### src/rtl/seg_scan_mux.sv
// Eight-digit seven-segment scan driver: frame-synchronous shadow capture, ghost blanking, per-digit blink.
// Outputs registered (one cycle after the scan position is taken); input changes visible next frame.
module seg_scan_mux #(
    parameter int DIGIT_CYCLES = 50000,
    parameter int BLANK_CYCLES = 500,
    parameter int BLINK_HALF   = 25000000
) (
    input  logic       clk,
    input  logic       ac,
    input  logic [7:0] seg0,
    input  logic [7:0] seg1,
    input  logic [7:0] seg2,
    input  logic [7:0] seg3,
    input  logic [7:0] seg4,
    input  logic [7:0] seg5,
    input  logic [7:0] seg6,
    input  logic [7:0] seg7,
    input  logic [7:0] blink_mask,
    output logic [7:0] seg_out,
    output logic [7:0] an,
    output logic       frame_tick
);

    localparam int CW = (DIGIT_CYCLES > 1) ? $clog2(DIGIT_CYCLES) : 1;
    localparam int BW = (BLINK_HALF > 1) ? $clog2(BLINK_HALF) : 1;
    localparam logic [CW-1:0] C_LAST  = CW'(DIGIT_CYCLES - 1);
    localparam logic [CW-1:0] C_BLANK = CW'(BLANK_CYCLES);
    localparam logic [BW-1:0] B_LAST  = BW'(BLINK_HALF - 1);

    // Counters hold the scan position / blink state for the upcoming edge.
    logic [CW-1:0] c_q, c_d;
    logic [2:0]    d_q, d_d;
    logic [BW-1:0] bc_q, bc_d;
    logic          hidden_q, hidden_d;

    logic [7:0]    shadow_q [8];
    logic [7:0]    shadow_d [8];
    logic [7:0]    mask_q, mask_d;

    logic [7:0]    seg_out_q, seg_out_d;
    logic [7:0]    an_q, an_d;
    logic          tick_q, tick_d;

    logic [7:0]    seg_in [8];
    logic          frame_start;
    logic          c_wrap;
    logic          b_wrap;

    always_comb begin
        seg_in[0] = seg0;
        seg_in[1] = seg1;
        seg_in[2] = seg2;
        seg_in[3] = seg3;
        seg_in[4] = seg4;
        seg_in[5] = seg5;
        seg_in[6] = seg6;
        seg_in[7] = seg7;
    end

    always_comb begin
        frame_start = (c_q == '0) && (d_q == 3'd0);
        c_wrap      = (c_q == C_LAST);
        b_wrap      = (bc_q == B_LAST);

        c_d      = c_wrap ? '0 : c_q + 1'b1;
        d_d      = c_wrap ? d_q + 3'd1 : d_q;
        bc_d     = b_wrap ? '0 : bc_q + 1'b1;
        hidden_d = hidden_q ^ b_wrap;

        for (int k = 0; k < 8; k++) begin
            shadow_d[k] = frame_start ? seg_in[k] : shadow_q[k];
        end
        mask_d = frame_start ? blink_mask : mask_q;

        // Slot start is always blank, so the shadow read here is already settled.
        an_d      = 8'hFF;
        seg_out_d = 8'hFF;
        if (c_q >= C_BLANK) begin
            an_d = ~(8'b1 << d_q);
            if (!(mask_q[d_q] && hidden_q)) begin
                seg_out_d = shadow_q[d_q];
            end
        end
        tick_d = frame_start;
    end

    always_ff @(posedge clk) begin
        if (ac) begin
            c_q       <= '0;
            d_q       <= 3'd0;
            bc_q      <= '0;
            hidden_q  <= 1'b0;
            for (int k = 0; k < 8; k++) begin
                shadow_q[k] <= 8'hFF;
            end
            mask_q    <= 8'h00;
            seg_out_q <= 8'hFF;
            an_q      <= 8'hFF;
            tick_q    <= 1'b0;
        end else begin
            c_q       <= c_d;
            d_q       <= d_d;
            bc_q      <= bc_d;
            hidden_q  <= hidden_d;
            for (int k = 0; k < 8; k++) begin
                shadow_q[k] <= shadow_d[k];
            end
            mask_q    <= mask_d;
            seg_out_q <= seg_out_d;
            an_q      <= an_d;
            tick_q    <= tick_d;
        end
    end

    assign seg_out    = seg_out_q;
    assign an         = an_q;
    assign frame_tick = tick_q;

endmodule
### config.mk
export PLATFORM = asap7
export DESIGN_NAME = seg_scan_mux
export DESIGN_NICKNAME = d
export VERILOG_FILES = /design/src/rtl/seg_scan_mux.sv
export SDC_FILE = /design/constraint.sdc
export NUM_CORES = 1
export LEC_CHECK = 0
export ABC_AREA = 1
export BUFFER_PORTS_ARGS = -buffer_cell BUFx2_ASAP7_75t_R
export CAP_MARGIN = 20
export CORE_ASPECT_RATIO = 1.25
export CORE_MARGIN = 0.5
export CORE_UTILIZATION = 54
export CORNER = WC
export CTS_CLUSTER_DIAMETER = 40
export DETAILED_ROUTE_END_ITERATION = 7
export MAX_ROUTING_LAYER = M5
export PLACE_DENSITY = 0.88
export SETUP_SLACK_MARGIN = 30.0
export SLEW_MARGIN = 20
export SYNTH_ARGS = -nofsm -noshare
export SYNTH_HDL_FRONTEND = slang
export SYNTH_SLANG_ARGS = --single-unit
### constraint.sdc
# times in ps, capacitances in fF
create_clock -name clk -period 410 [get_ports clk]
set_input_delay 123 -clock clk [delete_from_list [all_inputs] [get_ports clk]]
set_output_delay 123 -clock clk [all_outputs]
set_load 2 [all_outputs]
* Yosys cells after proc, flatten, opt, wreduce, memory -nomap -nowiden *
Memory sizes are Yosys's and may differ from the RTL's. A register that Yosys moved wholly into a read port is not among the register bits.
Cells that the tools add are included.

operators by class
  $add $sub $neg = 3
  magnitude comparators = 2
  equality and inequality tests = 3
  shifts and indexed selects = 1
  mux-type cells = 21
  bitwise gates (word level) = 11
  reduce and logical (&&, ||, !) cells = 9

operators with widths
  kind                   count
  $mux 8                 16
  $add 25x1->25 const B  1
  $eq 25x25->1 const B   1
  $add 16x1->16 const B  1
  $eq 16x16->1 const B   1
  $ge 16x9->1 const B    1
  $logic_not 16->1       1
  $not 8->8              1
  $or 1x1->1             8
  $shl 1x3->8 const A    1
  $reduce_or 2->1        3
  $lt 3x4->1 const B     1
  $mux 1                 4
  $add 3x1->3 const B    1
  $bmux 1 s3             1
  $logic_not 3->1        1
  $reduce_or 3->1        1
  $logic_and 1x1->1      2
  $reduce_and 2->1       1
  $ne 1x1->1 const B     1
  $not 1->1              1
  $xor 1x1->1            1

word-level totals
  register bits = 62
  memory bits (writable) = 64
  input bits = 74
  output and inout bits = 17
  memories = 1

memory list
  memory    words  bits a word  read ports  clocked after memory_dff  write ports  line  text
  shadow_q  8      8            1           1                         8            36    logic [7:0] shadow_q [8];

* Logic depth before layout (Yosys ltp) *
Gate-level depths: netlist of the first run.

  depth in word-level cells = 5
  depth in mapped cells = 10

* Worst setup path after synthesis of the first run *
Ideal clock, no wire load.

  kind = reg-to-reg
  from = register c_q[12]
  to = memory shadow_q[4][0]
  arrival = 377.1 ps
  required time = 380.0 ps
  slack = 2.9 ps
  cell stages (with the launch flop) = 10
  period minus slack after synthesis = 407.1 ps
  cells stage by stage = DFFHQNx1 -> AND2x4 -> AND2x2 -> NAND3x1 -> INVx1 -> AOI21x1 -> BUFx12f -> BUFx12f -> NAND2x2 -> NAND2x2

RTL lines
  element                   line  text
  start: declaration        31    logic [CW-1:0] c_q, c_d;
  start signal: assignment  89    c_q <= '0;
  start signal: assignment  101   c_q <= c_d;
  end: declaration          36

* Worst setup path in the final report of the first run *
  from = register d_q[1]
  to = register seg_out_q[0], in the netlist seg_out[0] (read register of shadow_q)

on the way
  longest elaborated chain between the ends = 4

ends and longest elaborated chain
  element                       line  text
  start: declaration            32    logic [2:0] d_q, d_d;
  start signal: assignment      90    d_q <= 3'd0;
  start signal: assignment      102   d_q <= d_d;
  $bmux 1 s3                    80    if (!(mask_q[d_q] && hidden_q)) begin
  $mux 1 (not written as such)  80
  $logic_and 1x1->1             80
  $reduce_or 3->1 (no line)     --
  end: declaration              40    logic [7:0] seg_out_q, seg_out_d;

Several ways; a longest one is shown, not always the timed one. The select of a mux whose other input is x is not followed.
A chain may end at the register's enable or synchronous reset.

==> results of run 1 <==
state kept, by name, summed over array words and instances, names as in the netlist:
register and cells:
c_q 16, hidden_q 1, frame_tick 1, mask_q 8, seg_out 8, d_q 3
bc_q 25, an 8, shadow_q 64
repair_timing:
item | CTS | global route
pin swaps | 1 | 18
setup endpoints to repair | 83 | 111
gates cloned | 0 | 1
setup buffers | 10 | 22
gates resized for setup | 11 | 52
how the worst min path moves through the flow:
stage | start | to | cells after the start
after floorplan | mask_q[0] | mask_q[0] | 2
after global placement | mask_q[6] | mask_q[6] | 2
after detailed placement | mask_q[1] | mask_q[1] | 2
after CTS | seg3[7] | shadow_q[3][7] | 3
after global routing | seg6[2] | shadow_q[6][2] | 3
final | seg3[7] | shadow_q[3][7] | 3
worst max-delay path, stage by stage (launching register included):
cell,delay [ps]
DFFHQNx1,103
BUFx3,51
NOR2x2,26
BUFx6f,35
AOI22x1,18
AOI21x1,28
OAI21x1,28
BUFx6f,44
NAND3x2,31
stage by stage:
| stage | setup slack [ps] | instance area, µm² | instances | power (mW) | util [%] |
|---|---|---|---|---|---|
| 6_report | 14.74 | 137.4 | 1136 | 0.8333 | 65.44 |
| 5_1_grt | 6.997 | 137.4 | 1136 | 0.8524 | 65.44 |
| 2_1_floorplan | 13.85 | 115.5 | 842 | 0.4661 | - |
| 3_5_place_dp | 22.23 | 125.8 | 1071 | 0.4846 | 59.90 |
| 4_1_cts | 22.06 | 133.7 | 1113 | 0.8297 | 63.67 |
| 3_3_place_gp | 25.75 | 125.8 | 1071 | 0.4825 | 59.90 |
report_power, final:
part | internal, mW | switching [mW] | total, mW
sequential | 0.327 | 0.00630 | 0.334
combinational | 0.0569 | 0.0914 | 0.149
clock | 0.209 | 0.141 | 0.350
total | 0.593 | 0.238 | 0.833
logic make-up (layout without fill, tap and decap cells):
family	count (synthesis)	after routing
XOR/XNOR	18	18
AO/OA/AOI/OAI	175	175
flip-flops	134	134
AND/OR/NAND/NOR	340	340
buffers and inverters	175	349
layout make-up:
class                      count  area [µm²]  area share [%]
tap                          120       3.499           2.547
clock buffer                  21       4.797           3.491
timing repair buffer         187       17.15           12.48
inverter                     130       5.745           4.181
sequential                   134       39.07           28.44
multi-input combinational    533       65.16           47.42
clock inverter                11       1.983           1.443
cell usage after synthesis (10+ instances only):
library cell	n	area (µm²)
AND2x2	23	2.012
AND3x1	10	0.8748
AO21x1	15	1.312
AOI21x1	107	12.48
AOI22x1	33	4.811
BUFx2	11	0.8019
DFFHQNx1	134	39.07
INVx1	128	5.599
NAND2x1	56	4.899
NAND2x2	123	17.93
NAND3x1	29	4.651
NOR2x1	73	6.386
OAI21x1	17	1.983
metal layers:
layer / up-vias / wire [µm] / track usage (%)
M1: 2953 / - / -
M5: 0 / 73 / 3.329
M7: - / 0 / -
M3: 310 / 1181 / 23.53
M2: 3822 / 670 / 20.50
M4: 72 / 141 / 2.188
M6: 0 / 0 / -
==> parameters.txt, run 1 <==
Parameter                              Value

Outcome
  Result of the run    finished clean

Placement
  Total of buffers placed on input and output ports    90
  Final HPWL DP    ~1500 µm
  Gpl congestion    0.5871

Cells and area
  Ant diodes    0
  Post-layout net count    between 1000 and 1500
  Highest-count cells in the layout ignoring fill and taps    134 x DFFHQNx1, 128 x BUFx2, 127 x NAND2x2
  Fraction of layout instances using a drive strength above 1    40.35%
  P&R area growth vs syn    19.46%
  Number of inserted filler cells in the final layout    830
  Most common cell after layout, fill and taps aside    DFFHQNx1

Die
  Chip width    14.05 µm
  Floorplan die area    approximately 240 µm²
  Die extent in y    between 15 and 20 µm
  Starting density of the core    a little over half
  Number of top-level pins    between 90 and 100
  Placeable Area    around 210 µm²
  Cell row count    60

Logic synthesis
  Cell variety after synth    32
  Netlist area before placement    roughly 120 µm²
  Adder-Cell Fraction of Synth Area    0%
  Largest family of logic cells by synthesized area    simple AND/OR/NAND/NOR gates
  Number of nets produced by synthesis    916
  Share of synthesized flip-flops with an asynchronous set or reset    0%
  Xor and xnor area share after synthesis    2.510%
  Simple-gate portion of the synthesized area    between 30% and 40%
  Warning count from the yosys run    1
  Register area share after synthesis    33.97%
  Dominant register cell in the synthesized netlist    DFFHQNx1
  Average size of a mapped cell    0.1366 µm²
  Register bit total from synthesis    134
  Complex-gate fraction of the synthesized area    a little under a fifth
  Gate count after technology mapping    about 840

STA
  Setup repair after global routing missed its margin    true
  Final Hold Violating Endpoints    0
  Achievable Freq    about 2500 MHz
  Worst hold-check slack    approximately 34 ps
  Number of pins with negative max-slew slack in the final report    0
  Setup skew after layout    just under 9 ps
  Setup-violating endpoint count in the final report    0
  Crit path time final    around 400 ps
  Final worst-path cycle share    between 90 and 100%
  Pin slew with the least headroom to its limit    approximately 130 ps
  Relative slew margins    60.78%
  Setup Total Neg Slack    0 ps

Clock tree
  TritonCTS clock tree    done
  Clock slew seen by the registers of the worst setup and hold paths    24 ps
  Clock root buffer master    BUFx4
  Number of buffers added by the clock tree synthesis step    17
  Clock Sink Count    ~130
  H-Tree Level Count    4
  Latest clock arrival within the worst-skew pair    125 ps
  Hold Buf Count CTS    0
  Maximum count of clock buffers along a single path    2

Route
  Antenna-violating nets left    0
  Initial detailed-routing violation count    100
  Wirelength per Cell    around 1.8 µm
  Remaining DRCs    0
  Total number of vias    7157
  Number of iterations in the first detailed-routing pass    4
  Overall routed net length    around 2100 µm
  Via/cell ratio    6.300

Critical path
  Category of the most critical setup path    reg2reg
  Category of the worst setup path capture point    flip-flop
  Reg-to-Reg End    seg_out[0]
  Reg2Reg Depth    8
  CP Launch Type    flip-flop
  Worst-path maximum fanout    8
  R2r startpoint    d_q[1]
  Signal arrival time at the worst endpoint    492 ps
  Endpoint required time on the critical path    approximately 500 ps
  Worst setup path endpoint    seg_out[0]
  Reg-to-reg slack, setup    15 ps
  Start point of the critical path    d_q[1]

Power
  Maximum vdd drop    around 3.5 mV
  Cell Pwr Density    between 6000 and 7000 nW/µm²
  Reported leakage power    between 1500 and 2000 nW

Hold path
  Type of the most critical hold path    in2reg

GRT
  Global-route usage over all layers    a little over an eighth
  Grt ovf    0
  Pin count of the biggest net entering global routing    29
  Wire length of the first global-routing pass    ~3200 µm
  Vias in the first global route    approximately 7000

Flow run
  Max-cap viol count    0
Power figures use the tool's default switching activity.
==> run 2, diff against run 1 <==
--- a/config.mk
+++ b/config.mk
@@ -16,6 +16,7 @@
 export DETAILED_ROUTE_END_ITERATION = 7
 export MAX_ROUTING_LAYER = M5
 export PLACE_DENSITY = 0.88
+export RECOVER_POWER = 50
 export SETUP_SLACK_MARGIN = 30.0
 export SLEW_MARGIN = 20
 export SYNTH_ARGS = -nofsm -noshare
==> run 2 against run 1 <==
  * Clock skew down 0.079 ps
  * Critical endpoint unchanged
  * Clock power barely moved
  * Critical path type unchanged
  * Largest cell class unchanged
  * Power barely moved
  * Utilization down 0.24 points
==> parameters.txt, run 2 (synthesis results as in run 1) <==
Parameter                              Value

Outcome
  Result of the run    finished clean

GRT
  Vias in the first global route    6999 (unchanged)
  Grt ovf    0 (unchanged)
  Global-route usage over all layers    13.37% (unchanged)
  Wire length of the first global-routing pass    3186 µm (unchanged)
  Pin count of the biggest net entering global routing    29 (unchanged)

Cells and area
  Number of inserted filler cells in the final layout    839 (+1.1%)
  Fraction of layout instances using a drive strength above 1    39.96% (-0.39 points)
  Largest registers    shadow_q (64), bc_q (25), c_q (16)
  Most common cell after layout, fill and taps aside    DFFHQNx1
  Number of flip-flops in the largest register    64 (unchanged)
  Post-layout net count    1077 (unchanged)
  Highest-count cells in the layout ignoring fill and taps    134 x DFFHQNx1, 132 x BUFx2, 126 x INVx1
  Layout Utilization    65.21% (-0.24 points)
  Final std cells w/o fill    1136 (unchanged)
  Ant diodes    0 (unchanged)
  P&R area growth vs syn    19.03%
  Register bank with the most flops    shadow_q

Clock tree
  Clock Sink Count    134 (unchanged)
  TritonCTS clock tree    done
  Clock root buffer master    BUFx4
  Maximum count of clock buffers along a single path    2 (unchanged)
  Hold Buf Count CTS    0 (unchanged)
  Latest clock arrival within the worst-skew pair    124 ps (about the same)
  Number of buffers added by the clock tree synthesis step    17 (unchanged)
  Clock slew seen by the registers of the worst setup and hold paths    24 ps (about the same)
  H-Tree Level Count    4 (unchanged)

Critical path
  Worst-path maximum fanout    8 (unchanged)
  Library cell contributing the largest single delay on the critical path    DFFHQNx1
  Most common cell type on the critical path    BUFx6f
  Signal arrival time at the worst endpoint    491 ps (about the same)
  R2r startpoint    d_q[1]
  Crit path largest cell delay    103 ps (about the same)
  Count of buffering cells on the critical path with inverters included    3 (unchanged)
  Reg-to-reg slack, setup    15 ps (about the same)
  Reg-to-Reg End    seg_out[0]
  Cell class contributing the biggest share of worst-path delay    buffers and inverters
  Endpoint required time on the critical path    506 ps (about the same)
  CP Launch Type    flip-flop
  Cell breakdown of the critical path    BUFx3 > NOR2x2 > BUFx6f > AOI22x1 > AOI21x1 > OAI21x1 > BUFx6f > NAND3x2
  Category of the most critical setup path    reg2reg
  Category of the worst setup path capture point    flip-flop
  Reg2Reg Depth    8 (unchanged)

Die
  Die extent in y    17.32 µm (unchanged)
  Chip width    14.05 µm (unchanged)
  Starting density of the core    54.78% (unchanged)
  Floorplan die area    243.3 µm² (unchanged)
  Number of top-level pins    91 (unchanged)
  Placeable Area    210.0 µm² (unchanged)
  Cell row count    60 (unchanged)

Route
  Overall routed net length    2069 µm (+0.15%)
  Via/cell ratio    6.346 (+0.73%)
  Wirelength per Cell    1.821 µm (+0.15%)
  Number of iterations in the first detailed-routing pass    3 (-1)
  Initial detailed-routing violation count    92 (-8.0%)
  Total number of vias    7209 (+0.73%)
  Antenna-violating nets left    0 (unchanged)
  Remaining DRCs    0 (unchanged)

STA
  Setup-violating endpoint count in the final report    0 (unchanged)
  Setup repair after global routing missed its margin    true
  Achievable Freq    2531 MHz (about the same)
  Final worst-path cycle share    96.36% (about the same)
  Crit path time final    395.1 ps (-0.1693 ps)
  Relative slew margins    60.57% (-0.21 points)
  Final Hold Violating Endpoints    0 (unchanged)
  Setup skew after layout    8.812 ps (-0.07943 ps)
  Pin slew with the least headroom to its limit    126.2 ps (+0.6782 ps)
  Setup Total Neg Slack    0 ps (unchanged)
  Number of pins with negative max-slew slack in the final report    0 (unchanged)

Power
  Reported leakage power    1656 nW (-0.78%)
  Maximum vdd drop    3.544 mV (-0.11%)
  Cell Pwr Density    6084 nW/µm² (+0.32%)

Hold path
  Type of the most critical hold path    in2reg
  Startpoint of the lowest-slack hold path    seg3[7]
  Cell depth of the worst min-delay path    3 (unchanged)
  Terminating pin of the worst hold path    shadow_q[3][7]

Placement
  Total of buffers placed on input and output ports    90 (unchanged)
  Total placed cells including tap cells    1071 (unchanged)
  Final HPWL DP    1468 µm (unchanged)
  Gpl congestion    0.5871 (unchanged)

Flow run
  Max-cap viol count    0 (unchanged)
[run 2: cell types whose count changed in the layout (fill, tap and decap cells not counted), moves of 2 or more]
cell / before / now
BUFx2: 128 / 132
AND2x4: 4 / 2
BUFx3: 27 / 25
NOR2x1: 68 / 70
NOR2x2: 10 / 8
NAND2x1: 52 / 54
AND2x2: 20 / 22
NAND2x2: 127 / 125
[run 2: tightest hold or removal path: stages]
cell and delay (ps):
BUFx2 24, AOI21x1 17, NAND2x1 14
[run 2: power by group]
part	total, mW	internal (mW)	leakage [nW]	switching, mW
combinational	0.149	0.0566	1130	0.0915
sequential	0.334	0.327	402	0.00618
clock	0.350	0.209	121	0.141
[run 2: stage by stage]
stage	instance area, µm²	hold WS [ps]	setup slack (ps)	power, mW
finish	136.9	34.20	14.91	0.8330
global route	136.9	27.73	6.326	0.8519
CTS	133.7	32.56	22.06	0.8297
detailed placement	125.8	96.96	22.23	0.4846
global placement	125.8	97.03	25.75	0.4825
floorplan	115.5	94.49	13.85	0.4661
[run 2: layout make-up]
| type | instances | area [µm²] | area share [%] |
|---|---|---|---|
| multi-input cells | 533 | 64.81 | 47.34 |
| flip-flops and latches | 134 | 39.07 | 28.54 |
| repair buffers | 187 | 17.00 | 12.42 |
| inverters | 130 | 5.745 | 4.196 |
| clock buffers | 21 | 4.797 | 3.504 |
| well taps | 120 | 3.499 | 2.556 |
| clock inverters | 11 | 1.983 | 1.448 |
[run 2: worst max path at each step]
stage | depth (start not counted) | endpoint | slack (ps) | from
after floorplan | 10 | shadow_q[4][0] | 14 | d_q[0]
after global placement | 7 | bc_q[13] | 26 | bc_q[6]
after detailed placement | 8 | shadow_q[4][3] | 22 | d_q[0]
after CTS | 7 | seg_out[0] | 22 | d_q[1]
after global routing | 8 | shadow_q[2][3] | 6 | d_q[1]
final | 8 | seg_out[0] | 15 | d_q[1]
[run 2: metal layers]
| layer | routed length, µm | global-route usage [%] | part of all wire, % | vias to the layer above |
|---|---|---|---|---|
| M1 | - | - | - | 2953 |
| M2 | 682 | 20.50 | 33 | 3884 |
| M3 | 1181 | 23.53 | 57 | 298 |
| M4 | 131 | 2.188 | 6.3 | 74 |
| M5 | 73 | 3.329 | 3.5 | 0 |
| M6 | 0 | - | 0 | 0 |
| M7 | 0 | - | 0 | - |
[run 2: what timing repair did]
item                       in CTS  in global routing
setup buffers                  10                 22
gates resized for setup        11                 52
setup endpoints to repair      83                111
gates cloned                    0                  1
pin swaps                       1                 18
==> run 3, diff against run 2 <==
--- a/config.mk
+++ b/config.mk
@@ -5,17 +5,19 @@
 export SDC_FILE = /design/constraint.sdc
 export NUM_CORES = 1
 export LEC_CHECK = 0
-export ABC_AREA = 1
+export ABC_AREA = 0
 export BUFFER_PORTS_ARGS = -buffer_cell BUFx2_ASAP7_75t_R
 export CAP_MARGIN = 20
+export CELL_PAD_IN_SITES_DETAIL_PLACEMENT = 1
+export CELL_PAD_IN_SITES_GLOBAL_PLACEMENT = 2
 export CORE_ASPECT_RATIO = 1.25
 export CORE_MARGIN = 0.5
-export CORE_UTILIZATION = 54
+export CORE_UTILIZATION = 35
 export CORNER = WC
 export CTS_CLUSTER_DIAMETER = 40
 export DETAILED_ROUTE_END_ITERATION = 7
 export MAX_ROUTING_LAYER = M5
-export PLACE_DENSITY = 0.88
+export PLACE_DENSITY = 0.87
 export RECOVER_POWER = 50
 export SETUP_SLACK_MARGIN = 30.0
 export SLEW_MARGIN = 20
==> run 3 against run 2 <==
  * Synthesized area decreased by 24%
  * Critical endpoint is now bc_q[8]
  * Clock skew decreased by 0.83 ps
  * Largest power group is now sequential cells
  * Routed wire length decreased by 2.7%
==> parameters.txt, run 3 <==
Parameter                              Value

Placement
  Final HPWL DP    1449 µm (-1.3%)
  Gpl congestion    0.5955 (+1.4%)
  Total of buffers placed on input and output ports    90 (unchanged)
  Setup slack after placement    13.93 ps (-8.306 ps)

Cells and area
  Most common cell after layout, fill and taps aside    BUFx2
  Post-layout net count    866 (-20%)
  Ant diodes    0 (unchanged)
  P&R area growth vs syn    22.51%
  Largest registers    shadow_q (64), bc_q (25), c_q (16)
  Highest-count cells in the layout ignoring fill and taps    162 x BUFx2, 133 x DFFHQNx1, 106 x INVx1
  Number of flip-flops in the largest register    64 (unchanged)
  Register bank with the most flops    shadow_q
  Fraction of layout instances using a drive strength above 1    44.53% (+4.6 points)

Power
  Net Sw Frac    22.40% (-6.2 points)
  Maximum vdd drop    2.521 mV (-29%)
  Reported leakage power    1339 nW (-19%)
  Register share of total power    47.8% (+7.7 points)
  Net Switching    159.0 µW (-33%)
  Relative contribution of the clock network to total power    41.7% (-0.3 points)
  Internal power component    549.3 µW (-7.4%)
  Comb power frac    10.6% (-7.3 points)
  Cell Pwr Density    6653 nW/µm² (+9.4%)

Critical path
  Endpoint required time on the critical path    525 ps (+19 ps)
  Signal arrival time at the worst endpoint    514 ps (+23 ps)
  Crit path largest cell delay    94 ps (-10 ps)
  Reg2Reg Depth    5 (-3)
  Category of the worst setup path capture point    flip-flop
  CP Launch Type    flip-flop
  Cell breakdown of the critical path    OR5x2 > OR3x1 > OA31x2 > BUFx2 > AND3x1
  Category of the most critical setup path    reg2reg
  Library cell contributing the largest single delay on the critical path    OR5x2
  Worst-path maximum fanout    7 (-1)

Clock tree
  Clock root buffer master    BUFx4
  Maximum count of clock buffers along a single path    2 (unchanged)
  Clock Sink Count    134 (unchanged)
  Clock slew seen by the registers of the worst setup and hold paths    23 ps (about the same)
  Hold Buf Count CTS    0 (unchanged)
  Latest clock arrival within the worst-skew pair    124 ps (about the same)
  H-Tree Level Count    4 (unchanged)
  TritonCTS clock tree    done
  Number of buffers added by the clock tree synthesis step    17 (unchanged)

STA
  Setup-violating endpoint count in the final report    0 (unchanged)
  Number of pins with negative max-slew slack in the final report    0 (unchanged)
  Crit path time final    399.1 ps (+3.973 ps)
  Setup Total Neg Slack    0 ps (unchanged)
  Setup skew after layout    7.985 ps (-0.8275 ps)
  Pin slew with the least headroom to its limit    166.4 ps (+40.24 ps)
  Setup ws final    10.94 ps (-3.973 ps)
  Relative slew margins    47.99% (-13 points)
  Achievable Freq    2506 MHz (-1.0%)
  Final Hold Violating Endpoints    0 (unchanged)
  Setup repair after global routing missed its margin    true
  Final worst-path cycle share    97.33% (+0.97 points)

Route
  Initial detailed-routing violation count    123 (+34%)
  Total number of vias    6408 (-11%)
  Via/cell ratio    6.861 (+8.1%)
  Remaining DRCs    0 (unchanged)
  Overall routed net length    2014 µm (-2.7%)
  Routed length on M2    713 µm (+4.5%)
  Wire length on M3    1105 µm (-6.4%)
  Number of iterations in the first detailed-routing pass    4 (+1)
  M4 layer wire length in the routed design    138 µm (+5.3%)
  Antenna-violating nets left    0 (unchanged)
  Wirelength per Cell    2.156 µm (+18%)

Die
  Floorplan die area    281.5 µm² (+16%)
  Starting density of the core    35.33% (-19 points)
  Placeable Area    246.4 µm² (+17%)
  Number of top-level pins    91 (unchanged)
  Cell row count    65 (+8.3%)
  Chip width    15.11 µm (+7.5%)
  Die extent in y    18.63 µm (+7.6%)

GRT
  Wire length of the first global-routing pass    3107 µm (-2.5%)
  Grt ovf    0 (unchanged)
  Pin count of the biggest net entering global routing    38 (+31%)
  Global-route usage over all layers    11.34% (-2.0 points)
  Vias in the first global route    6328 (-9.6%)

Logic synthesis
  Most repeated cell in the gate-level netlist after synthesis    DFFHQNx1
  Register bit total from synthesis    134 (unchanged)
  Number of nets produced by synthesis    711 (-22%)
  Area share of the leading cell type in the synthesized netlist    44.88% (+11 points)
  Cell types with the largest area share after synthesis    DFFHQNx1 45%, OA22x2 11%, INVx1 5.5%, OR4x1 4.6%, AND3x1 4.3%
  Post-synth top cells    134 x DFFHQNx1, 109 x INVx1, 64 x OA22x2, 43 x AND3x1, 42 x NAND2x1
  Warning count from the yosys run    1 (unchanged)
  Cell variety after synth    32 (unchanged)
  Netlist area before placement    87.06 µm² (-24%)
  Share of synthesized flip-flops with an asynchronous set or reset    0% (unchanged)
  Register area share after synthesis    44.88% (+11 points)
  Largest area contributor in the netlist    DFFHQNx1
  Average size of a mapped cell    0.1367 µm² (about the same)
  Gate count after technology mapping    637 (-24%)
  Dominant register cell in the synthesized netlist    DFFHQNx1

Outcome
  Result of the run    finished clean

Hold path
  Type of the most critical hold path    in2reg
  Cell depth of the worst min-delay path    3 (unchanged)

Flow run
  Max-cap viol count    0 (unchanged)
==> run 3: worst paths after layout <==
path / from / end / slack, ps
worst min register to register: mask_q[7] / mask_q[7] / 78
worst max-delay path: bc_q[0] / bc_q[8] / 11
worst max register to register: bc_q[0] / bc_q[8] / 11
worst min-delay path: blink_mask[1] / mask_q[1] / 28
==> run 3: per-layer routing <==
| layer | up-vias | part of all wire (%) | track usage [%] |
|---|---|---|---|
| M1 | 2535 | - | - |
| M2 | 3501 | 35 | 17.24 |
| M3 | 299 | 55 | 19.55 |
| M4 | 73 | 6.9 | 2.728 |
| M5 | 0 | 2.8 | 2.585 |
| M6 | 0 | 0 | - |
| M7 | - | 0 | - |
==> run 3: final cells by class <==
cell class                 instances  area, µm²
clock buffer                      25      4.520
clock inverter                     6     0.4374
fill                            1548      139.7
inverter                         109      4.811
multi-input combinational        353      40.26
sequential                       134      39.09
tap                              130      3.791
timing repair buffer             177      13.75
==> run 3: cells by family after synthesis <==
kind of cell / count (synthesis) / share of synthesized area, %
xor gates and xnor gates: 6 / 1.105
and+or+nand+nor: 209 / 22.59
DFF: 134 / 44.88
buffers and inverters: 153 / 9.580
AOI/OAI and AO/OA: 135 / 21.84
==> run 3: power groups by stage <==
stage	Clock (mW)	Combinational, mW	Sequential [mW]
2_1_floorplan	0	0.0534	0.348
4_1_cts	0.298	0.0748	0.339
3_5_place_dp	0	0.0723	0.349
5_1_grt	0.309	0.0788	0.339
3_3_place_gp	0	0.0709	0.348
6_report	0.296	0.0749	0.339
==> run 3: worst max-delay path: cells and delay by family (launching register included) <==
kind	cells	cell delay, ps
flip-flops	1	92
AO/OA/AOI/OAI	1	57
AND/OR/NAND/NOR	3	189
buffers and inverters	1	51
==> run 3: repair_timing <==
item                                    in CTS  in global routing
pin swaps                                    4                  8
endpoints found under the setup margin     104                126
cloned                                       2                  1
setup buffers                               16                 14
resized for setup                           11                 26
==> run 3: stage by stage <==
stage | cell area (µm²) | hold WS (ps) | utilization (%) | std cells | total power [mW]
4_1_cts | 105.5 | 25.51 | 42.83 | 919 | 0.7121
3_5_place_dp | 98.72 | 76.74 | 40.07 | 870 | 0.4208
3_3_place_gp | 98.72 | 77.07 | 40.07 | 870 | 0.4189
6_report | 106.7 | 28.35 | 43.28 | 934 | 0.7096
5_1_grt | 106.7 | 21.73 | 43.28 | 934 | 0.7274
2_1_floorplan | 87.26 | 73.02 | - | 637 | 0.4017
